[src/rtl/mem_arb_pkg.sv]
// Shared types and helpers for the unified instruction/data RAM arbiter.
package mem_arb_pkg;

  typedef enum logic [1:0] {
    IDLE  = 2'd0,
    ISSUE = 2'd1,
    WAIT  = 2'd2,
    ACK   = 2'd3
  } arb_state_e;

  typedef enum logic {
    REQ_I = 1'b0,
    REQ_D = 1'b1
  } req_id_e;

  localparam int unsigned WORD_BYTES = 8;
  localparam int unsigned WORD_SHIFT = $clog2(WORD_BYTES);

  // Misaligned or beyond the end of the RAM.
  function automatic logic addr_bad(input logic [63:0] addr, input int unsigned words);
    logic [63:0] word_idx;
    word_idx = addr >> WORD_SHIFT;
    return (addr[WORD_SHIFT-1:0] != '0) || (word_idx >= 64'(words));
  endfunction

endpackage

[src/rtl/mem_arb_select.sv]
// Winner pick between fetch and memory stage, with the data-streak limiter
// that guarantees fetch a slot after MAX_D_STREAK back-to-back data grants.
module mem_arb_select
  import mem_arb_pkg::*;
#(
  parameter int unsigned MAX_D_STREAK = 4
) (
  input  logic    clk_i,
  input  logic    reset_i,
  input  logic    i_req_i,
  input  logic    d_req_i,
  input  logic    grant_i,
  output req_id_e winner_o,
  output logic    any_req_o
);

  localparam int unsigned SW = $clog2(MAX_D_STREAK + 1);

  logic [SW-1:0] streak_q;
  logic [SW-1:0] streak_d;
  logic          fetch_turn;

  always_comb begin
    fetch_turn = i_req_i && (streak_q == SW'(MAX_D_STREAK));
    winner_o   = (d_req_i && !fetch_turn) ? REQ_D : REQ_I;
    any_req_o  = i_req_i || d_req_i;
  end

  // Only grants where fetch was left waiting extend the streak.
  always_comb begin
    streak_d = streak_q;
    if (grant_i) begin
      if (winner_o == REQ_D && i_req_i) begin
        streak_d = streak_q + 1'b1;
      end else begin
        streak_d = '0;
      end
    end
  end

  always_ff @(posedge clk_i) begin
    if (reset_i) begin
      streak_q <= '0;
    end else begin
      streak_q <= streak_d;
    end
  end

endmodule

[src/rtl/mem_port_arbiter.sv]
// Single-port RAM sequencer shared by fetch and memory stage.
// Optional performance counters: define MEM_ARB_PERF_CNT_EN.
//   state | meaning
//   IDLE  | waiting for a request, picks winner and checks address
//   ISSUE | mem_en pulse, RAM write commits here
//   WAIT  | MEM_LAT cycles for read data, captured on the last one
//   ACK   | one-cycle ack to the winner
module mem_port_arbiter
  import mem_arb_pkg::*;
#(
  parameter int unsigned MEM_WORDS    = 8192,
  parameter int unsigned AW           = 13,
  parameter int unsigned MEM_LAT      = 2,
  parameter int unsigned MAX_D_STREAK = 4
) (
  input  logic          clk,
  input  logic          reset,
  input  logic          i_req,
  input  logic [63:0]   i_addr,
  output logic          i_ack,
  output logic [63:0]   i_rdata,
  output logic          i_err,
  input  logic          d_req,
  input  logic          d_we,
  input  logic [63:0]   d_addr,
  input  logic [63:0]   d_wdata,
  output logic          d_ack,
  output logic [63:0]   d_rdata,
  output logic          d_err,
  output logic          mem_en,
  output logic          mem_we,
  output logic [AW-1:0] mem_addr,
  output logic [63:0]   mem_wdata,
  input  logic [63:0]   mem_rdata,
  output logic          busy
`ifdef MEM_ARB_PERF_CNT_EN
  ,
  output logic [31:0]   perf_i_grants,
  output logic [31:0]   perf_d_grants,
  output logic [31:0]   perf_i_wait
`endif
);

  localparam int unsigned CW = $clog2(MEM_LAT + 1);

  arb_state_e    state_q;
  req_id_e       owner_q;
  logic          owner_we_q;
  logic [CW-1:0] lat_cnt_q;

  logic          i_ack_q;
  logic          i_err_q;
  logic [63:0]   i_rdata_q;
  logic          d_ack_q;
  logic          d_err_q;
  logic [63:0]   d_rdata_q;
  logic          mem_en_q;
  logic          mem_we_q;
  logic [AW-1:0] mem_addr_q;
  logic [63:0]   mem_wdata_q;
  logic          busy_q;

  req_id_e       winner;
  logic          any_req;
  logic          grant;
  logic [63:0]   sel_addr;
  logic          sel_we;
  logic          sel_err;

  mem_arb_select #(
    .MAX_D_STREAK(MAX_D_STREAK)
  ) u_select (
    .clk_i    (clk),
    .reset_i  (reset),
    .i_req_i  (i_req),
    .d_req_i  (d_req),
    .grant_i  (grant),
    .winner_o (winner),
    .any_req_o(any_req)
  );

  always_comb begin
    grant    = (state_q == IDLE) && any_req;
    sel_addr = (winner == REQ_D) ? d_addr : i_addr;
    sel_we   = (winner == REQ_D) && d_we;
    sel_err  = addr_bad(sel_addr, MEM_WORDS);
  end

  always_ff @(posedge clk) begin
    if (reset) begin
      state_q     <= IDLE;
      owner_q     <= REQ_I;
      owner_we_q  <= 1'b0;
      lat_cnt_q   <= '0;
      i_ack_q     <= 1'b0;
      i_err_q     <= 1'b0;
      i_rdata_q   <= '0;
      d_ack_q     <= 1'b0;
      d_err_q     <= 1'b0;
      d_rdata_q   <= '0;
      mem_en_q    <= 1'b0;
      mem_we_q    <= 1'b0;
      mem_addr_q  <= '0;
      mem_wdata_q <= '0;
      busy_q      <= 1'b0;
    end else begin
      i_ack_q  <= 1'b0;
      d_ack_q  <= 1'b0;
      mem_en_q <= 1'b0;
      case (state_q)
        IDLE: begin
          if (grant) begin
            owner_q    <= winner;
            owner_we_q <= sel_we;
            busy_q     <= 1'b1;
            if (sel_err) begin
              // Bad address never touches the RAM; ack straight away.
              state_q <= ACK;
              if (winner == REQ_D) begin
                d_ack_q   <= 1'b1;
                d_err_q   <= 1'b1;
                d_rdata_q <= '0;
              end else begin
                i_ack_q   <= 1'b1;
                i_err_q   <= 1'b1;
                i_rdata_q <= '0;
              end
            end else begin
              state_q     <= ISSUE;
              mem_en_q    <= 1'b1;
              mem_we_q    <= sel_we;
              mem_addr_q  <= sel_addr[AW+2:3];
              mem_wdata_q <= (winner == REQ_D) ? d_wdata : '0;
            end
          end
        end
        ISSUE: begin
          state_q   <= WAIT;
          mem_we_q  <= 1'b0;
          lat_cnt_q <= CW'(MEM_LAT - 1);
        end
        WAIT: begin
          if (lat_cnt_q == '0) begin
            state_q <= ACK;
            if (owner_q == REQ_D) begin
              d_ack_q   <= 1'b1;
              d_err_q   <= 1'b0;
              d_rdata_q <= owner_we_q ? '0 : mem_rdata;
            end else begin
              i_ack_q   <= 1'b1;
              i_err_q   <= 1'b0;
              i_rdata_q <= mem_rdata;
            end
          end else begin
            lat_cnt_q <= lat_cnt_q - 1'b1;
          end
        end
        ACK: begin
          state_q <= IDLE;
          busy_q  <= 1'b0;
        end
        default: begin
          state_q <= IDLE;
          busy_q  <= 1'b0;
        end
      endcase
    end
  end

  // Gating with reset lets a reset during ISSUE abort the pending RAM write.
  assign mem_en    = mem_en_q && !reset;
  assign mem_we    = mem_we_q && !reset;
  assign mem_addr  = mem_addr_q;
  assign mem_wdata = mem_wdata_q;
  assign i_ack     = i_ack_q;
  assign i_err     = i_err_q;
  assign i_rdata   = i_rdata_q;
  assign d_ack     = d_ack_q;
  assign d_err     = d_err_q;
  assign d_rdata   = d_rdata_q;
  assign busy      = busy_q;

`ifdef MEM_ARB_PERF_CNT_EN
  logic [31:0] perf_i_grants_q;
  logic [31:0] perf_d_grants_q;
  logic [31:0] perf_i_wait_q;

  always_ff @(posedge clk) begin
    if (reset) begin
      perf_i_grants_q <= '0;
      perf_d_grants_q <= '0;
      perf_i_wait_q   <= '0;
    end else begin
      if (grant && winner == REQ_I) perf_i_grants_q <= perf_i_grants_q + 32'd1;
      if (grant && winner == REQ_D) perf_d_grants_q <= perf_d_grants_q + 32'd1;
      if (i_req && !(state_q == ACK && owner_q == REQ_I)) begin
        perf_i_wait_q <= perf_i_wait_q + 32'd1;
      end
    end
  end

  assign perf_i_grants = perf_i_grants_q;
  assign perf_d_grants = perf_d_grants_q;
  assign perf_i_wait   = perf_i_wait_q;
`endif

endmodule
[config.mk]
export PLATFORM = ihp-sg13g2
export DESIGN_NAME = mem_port_arbiter
export DESIGN_NICKNAME = d
export VERILOG_FILES = /design/src/rtl/mem_arb_pkg.sv /design/src/rtl/mem_arb_select.sv /design/src/rtl/mem_port_arbiter.sv
export SDC_FILE = /design/constraint.sdc
export NUM_CORES = 1
export LEC_CHECK = 0
export BUFFER_PORTS_ARGS = -buffer_cell sg13g2_buf_1
export CAP_MARGIN = 25
export CORE_MARGIN = 20
export CORE_UTILIZATION = 54
export CTS_BUF_LIST = sg13g2_buf_8
export CTS_CLUSTER_SIZE = 5
export DETAILED_ROUTE_END_ITERATION = 12
export PLACE_DENSITY = 0.89
export SETUP_SLACK_MARGIN = 0.4
export SLEW_MARGIN = 25
export SYNTH_ARGS = -nofsm -noshare
export SYNTH_HDL_FRONTEND = slang
export SYNTH_SLANG_ARGS = --single-unit
[constraint.sdc]
create_clock -name clk -period 3.25 [get_ports clk]
set_clock_uncertainty 0.2 [all_clocks]
set_input_delay 0.1625 -clock clk [delete_from_list [all_inputs] [get_ports clk]]
set_output_delay 0.1625 -clock clk [all_outputs]
set_load 0.01 [all_outputs]
==> flow_summary.yaml, run 1 <==
floorplanning:
  io_pins: 473
  dieHeight_um: 225.5
  initial_core_util_pct: 55.30
  die_w_um: 225.5
  core_um2: 33620
  num_tap_cells: 0
  die-area_um2: 50870
  num_rows: 48
global_routing:
  grt_max_degree: 9
  grt_pass1_vias: 11895
  track_usage_pct: 18.17
  grt_pass1_wl_mm: 102.2
  grt_overflow: 0
  antenna_found_initial: 0
sta:
  tns_ns: 0
  drv_fanout: 0
  fmax_ghz: 0.3680
  period_needed_ns: 2.718
  relSlewSlack_pct: 67.67
  setup_viol: 0
  tightest_slew_ns: 0.8106
  post-route-period-util_pct: 83.62
  slew_viol_final: 0
  hold_viol_final: 0
  rsz0062_at_grt: "no"
pwr:
  p_per_area_nw_per_um2: 236.1
  ir_drop_mv: 5.899
  p_leak_nw: 616.6
synth:
  synthFlopType: "dfrbpq_1"
  netlist_area_um2: 18590
  synth_cell_types: 29
  synth_top_area_share_pct: 58.24
  synth_area_leaders: "dfrbpq_1 58%, o21ai_1 7.2%, nand2_1 5.4%"
  ys_seq_elements: 221
  synth_common_cells: "221 x dfrbpq_1, 148 x o21ai_1, 138 x nand2_1"
  synth_largest_area_cell: "dfrbpq_1"
  synth_warnings: 1
  syn_inst: 1052
  seq_area_frac_synth_pct: 58.24
  syn-mean-instance-area_um2: 17.67
  synth_most_common_cell: "dfrbpq_1"
clock_network:
  cts-root-buf: "buf_8"
  cts_buffers: 54
  cts.sinks: 221
  htree_num_levels: 3
  clkLatencyLatePin_ns: 0.28
  postCtsSetupBuffers: 0
  cts_buffer_depth: 3
  clk_pin_slew_ns: 0.03
  cts_tree: "built"
drt:
  drt_iter0_drc: 1349
  vias_per_cell: 6.276
  wl_mm: 72.10
  postRouteAntennaNets: 0
  drc_errors: 0
  first_pass_iters: 5
  drt-wirelength-per-cell_um: 36.23
  num_vias: 12489
setup_path:
  worst-path-max-fanout: 8
  slowest_stage: "dlygate4sd3_1"
  path_cells: "dlygate4sd3_1, buf_1, nor2b_1, a21oi_2, and4_1, a22oi_1, buf_1, buf_1, buf_1, buf_1, buf_1, buf_1, o21ai_1, a21oi_1"
  crit_type: "in -> reg"
  crit_buf_inv: 8
  cp.required_ns: 3.19
  cp-start-kind: "input pin"
  cp-end-kind: "register"
  cp.arrival_ns: 2.66
  crit_family: "buffers and inverters"
  cpPeakStageDelay_ns: 0.34
  cp_common_cell: "buf_1"
finish:
  num-nets-final: 2248
  antennaDiodeCount: 0
  area_growth_pct: 48.43
  final_cell_area_um2: 27590
  drive_gt1_share_pct: 3.367
placed_design:
  dpl.hpwl_mm: 43.42
  placed_area_um2: 23670
  place.gp.congestion: 0.6334
  io_buffers: 472
hold_path:
  min-delay-path-class: "in -> reg"
flow_run:
  cap_viol_max_count: 0
status:
  status: "completed"
## worst reg2reg max path, delay by kind of cell, from the launching register on
kind | cells | stage delay, ns
AND/OR/NAND/NOR | 2 | 0.30
AO/OA/AOI/OAI | 4 | 1.29
flip-flops | 1 | 0.24
buffers and inverters | 2 | 0.45
## per-stage QoR
step | std cells | worst slack (ns) | utilization [%] | total power [mW] | hold WS (ns)
4_1_cts | 1990 | 0.4202 | 82.06 | 6.380 | 0.0002371
3_5_place_dp | 1775 | 0.5813 | 70.40 | 4.191 | 0.08740
3_3_place_gp | 1775 | 0.6958 | 70.40 | 4.176 | 0.08427
2_1_floorplan | 1272 | 1.648 | - | 4.023 | 0.05807
5_1_grt | 1990 | 0.4020 | 82.08 | 6.646 | 0.05000
6_report | 1990 | 0.5324 | 82.08 | 6.515 | 0.04270
## report_power, final
part / switching, mW / total [mW] / internal (mW)
clock network: 0.861 / 2.17 / 1.31
logic: 0.321 / 0.560 / 0.238
registers: 0.0268 / 3.78 / 3.76
## timing repair
action	4_1_cts	5_1_grt
endpoints found under the setup margin	0	5
gates resized for setup	0	4
hold buffers	156	0
endpoints found under the hold margin	210	0
## metal layers
metal   global-route usage (%)  vias to the layer above  routed length, um
Metal5                       0                        -                 69
Metal4                   6.076                       14              11780
Metal3                   23.45                     1192              27220
Metal2                   46.51                     5885              33030
Metal1                       -                     5398                  -
## cells in the final DEF (no fill, tap or decap), types with 5 or more instances in the layout
| cell type | count |
|---|---|
| nand2_1 | 138 |
| o21ai_1 | 148 |
| a21oi_1 | 88 |
| nor2b_1 | 6 |
| buf_2 | 8 |
| a21o_1 | 65 |
| nand2b_1 | 5 |
| buf_1 | 582 |
| dfrbpq_1 | 221 |
| and2_1 | 66 |
| nand3b_1 | 13 |
| nor2_1 | 12 |
| tiehi | 221 |
| nor3_1 | 6 |
| a22oi_1 | 5 |
| mux2_1 | 13 |
| dlygate4sd3_1 | 156 |
| inv_1 | 73 |
| nor4_1 | 24 |
| buf_8 | 58 |
| or3_1 | 65 |
## kinds of logic (layout without fill, tap and decap cells)
logic type	after synthesis	count (layout)	share of synthesized area [%]
buffers and inverters	159	877	6.471
DFF	221	221	58.24
muxes	13	13	1.269
other	1	221	0.03904
AOI/OAI and AO/OA	310	310	16.56
and+or+nand+nor	347	347	17.34
xor gates and xnor gates	1	1	0.07808
## state kept, by name, indices dropped and copies added, names as in the netlist
name	cells
mem_en_q	1
owner_q	1
i_err	1
d_err	1
mem_addr	13
busy	1
mem_we_q	1
u_select.streak_q	3
owner_we_q	1
state_q	2
lat_cnt_q	2
mem_wdata	64
i_ack	1
i_rdata	64
d_ack	1
d_rdata	64
## final cells by class
type | count | area, um2
Sequential cell | 221 | 10830
Timing Repair Buffer | 746 | 6844
Multi-Input combinational cell | 671 | 6554
Fill cell | 1087 | 6024
Tie cell | 221 | 1604
Clock buffer | 58 | 1368
Inverter | 72 | 391.9
Clock inverter | 1 | 5.443
## worst paths after layout
| kind | slack (ns) | end | cells past startpoint | startpoint |
|---|---|---|---|---|
| worst max register to register | 0.64 | i_rdata[12] | 8 | u_select.streak_q[0] |
| worst max-delay path | 0.53 | mem_wdata[47] | 14 | i_req |
| worst min-delay path | 0.04 | mem_addr[11] | 4 | i_addr[14] |
| worst min register to register | 0.10 | d_rdata[40] | 2 | d_rdata[40] |
No activity file was read; power rests on OpenSTA's default activity.
==> run 2: changes to the inputs <==
Settings changed: CORE_UTILIZATION 54 to 45, PLACE_DENSITY 0.89 to 0.79.
Clock period 3.25 ns to 2.5 ns, I/O delays scaled along.
==> run 2 against run 1 <==
Compared with the run above: sequential share of layout area shrank 0.14 points; first-iteration DRC count fell by 34%; sequential power is 30% higher; clock power up 28%; core utilization is 14 points lower; sequential cell count stayed put; hold slack worse by 0.038 ns; critical path depth fell by 3; via count down 10%; critical endpoint is now i_rdata[40]; largest cell class unchanged; largest power group unchanged.
==> flow_summary.yaml, run 2 (same netlist as run 1, synthesis figures left out) <==
sta:
  fmax_ghz: 0.4890
  worst_slack_ns: 0.4550
  relSlewSlack_pct: 78.28
  tightest_slew_ns: 0.5446
  tns_ns: 0
  rsz0062_at_grt: "no"
  setup_viol: 0
  drv_fanout: 0
  hold_viol_final: 0
  period_needed_ns: 2.045
  slew_viol_final: 0
  hold_ws_ns: 0.004969
  post-route-period-util_pct: 81.80
drt:
  postRouteAntennaNets: 0
  vias_per_cell: 5.608
  drt_iter0_drc: 894
  drc_errors: 0
  drt-wirelength-per-cell_um: 30.21
  wl_mm: 60.42
  first_pass_iters: 5
  num_vias: 11215
setup_path:
  cpPeakStageDelay_ns: 0.37
  setup.worst_path.start: "i_req"
  cp-end-kind: "register"
  reg2regPathDepth: 9
  worst-path-max-fanout: 8
  path_depth: 11
  cp_common_cell: "buf_1"
  cp.arrival_ns: 2.01
  r2r_slack_ns: 0.54
  cp.required_ns: 2.46
  worstSetupEndpoint: "i_rdata[40]"
  cp-start-kind: "input pin"
  slowest_stage: "dlygate4sd3_1"
  reg2reg_from: "u_select.streak_q[0]"
  crit_family: "buffers and inverters"
  crit_type: "in -> reg"
  r2r-end: "i_rdata[40]"
  crit_buf_inv: 5
  path_cells: "dlygate4sd3_1, buf_1, nor2b_1, a21oi_2, and4_1, a22oi_1, a221oi_1, buf_2, buf_1, buf_1, a21o_1"
floorplanning:
  die_w_um: 243.3
  core_um2: 40680
  num_tap_cells: 0
  io_pins: 473
  die-area_um2: 59170
  dieHeight_um: 243.3
  initial_core_util_pct: 45.70
  num_rows: 53
pwr:
  power_switching_mw: 1.483
  p_sw_share_pct: 17.70
  seq_power_share_pct: 58.7
  p_per_area_nw_per_um2: 302.6
  p_int_mw: 6.897
  ir_drop_mv: 5.016
  pwr-share-clk_pct: 33.0
  power_frac_comb_pct: 8.3
  p_leak_nw: 1020
finish:
  layout_common_cells: "580 x buf_1, 221 x dfrbpq_1, 221 x tiehi"
  area_growth_pct: 48.97
  fin_util_pct: 68.08
  drive_gt1_share_pct: 3.950
  layout.cells.most_common: "buf_1"
  final_cell_area_um2: 27690
  num-nets-final: 2258
  antennaDiodeCount: 0
placed_design:
  placed_area_um2: 23740
  place.gp.congestion: 0.6195
  io_buffers: 472
  dpl.hpwl_mm: 42.51
  place_ws_ns: 0.4058
global_routing:
  track_usage_pct: 13.03
  grt_pass1_vias: 10967
  grt_max_degree: 9
  antenna_found_initial: 0
  grt_overflow: 0
  grt_pass1_wl_mm: 87.11
clock_network:
  cts_buffers: 54
  cts-root-buf: "buf_8"
  cts_tree: "built"
  htree_num_levels: 3
  cts_buffer_depth: 3
  clk_pin_slew_ns: 0.03
  cts.sinks: 221
  clkLatencyLatePin_ns: 0.28
hold_path:
  hp-start: "d_addr[15]"
  min-delay-path-class: "in -> reg"
flow_run:
  cap_viol_max_count: 0
status:
  status: "completed"
run 2: changes by cell type in the layout (fill, tap and decap cells not counted):
cell / previous run / this run
buf_1: 582 / 580
buf_2: 8 / 19
buf_4: 0 / 1
run 2: cell type report:
class,count,area (um2)
clock inverter,1,5.443
fill,1804,12980
clock buffer,58,1368
timing repair buffer,756,6944
sequential,221,10830
multi-input combinational,671,6554
tie,221,1604
inverter,72,391.9
run 2: timing repair:
action	4_1_cts	5_1_grt
setup buffers	0	1
endpoints found under the hold margin	217	0
gates resized for setup	0	13
setup endpoints to repair	0	73
hold buffers	156	0
run 2: metrics by stage:
step                instances  power [mW]
floorplan                1272       5.230
global placement         1784       5.442
detailed placement       1784       5.456
CTS                      1999       8.313
global route             2000       8.599
finish                   2000       8.381
run 2: routing by layer:
| metal | track usage (%) | vias up | routed length [um] |
|---|---|---|---|
| Metal5 | 0 | - | 19 |
| Metal3 | 19.02 | 529 | 25700 |
| Metal1 | - | 5414 | - |
| Metal4 | 1.668 | 4 | 4298 |
| Metal2 | 33.14 | 5268 | 30410 |
run 2: worst min path at each step:
stage	endpoint	cells after the start
2_1_floorplan	d_rdata[0]	2
6_report	mem_addr[12]	4
5_1_grt	mem_addr[12]	4
4_1_cts	mem_addr[12]	4
3_3_place_gp	d_rdata[57]	2
3_5_place_dp	d_rdata[36]	2
run 2: worst min-delay path, cell delays in order:
cell,delay [ns]
buf_1,0.05
mux2_1,0.14
nand3b_1,0.07
a21oi_1,0.06
run 2: power by group through the flow:
stage	Combinational (mW)	Clock, mW	Sequential (mW)
2_1_floorplan	0.270	0	4.96
3_3_place_gp	0.490	0	4.95
3_5_place_dp	0.502	0	4.95
4_1_cts	0.656	2.74	4.91
5_1_grt	0.753	2.93	4.92
6_report	0.698	2.77	4.92
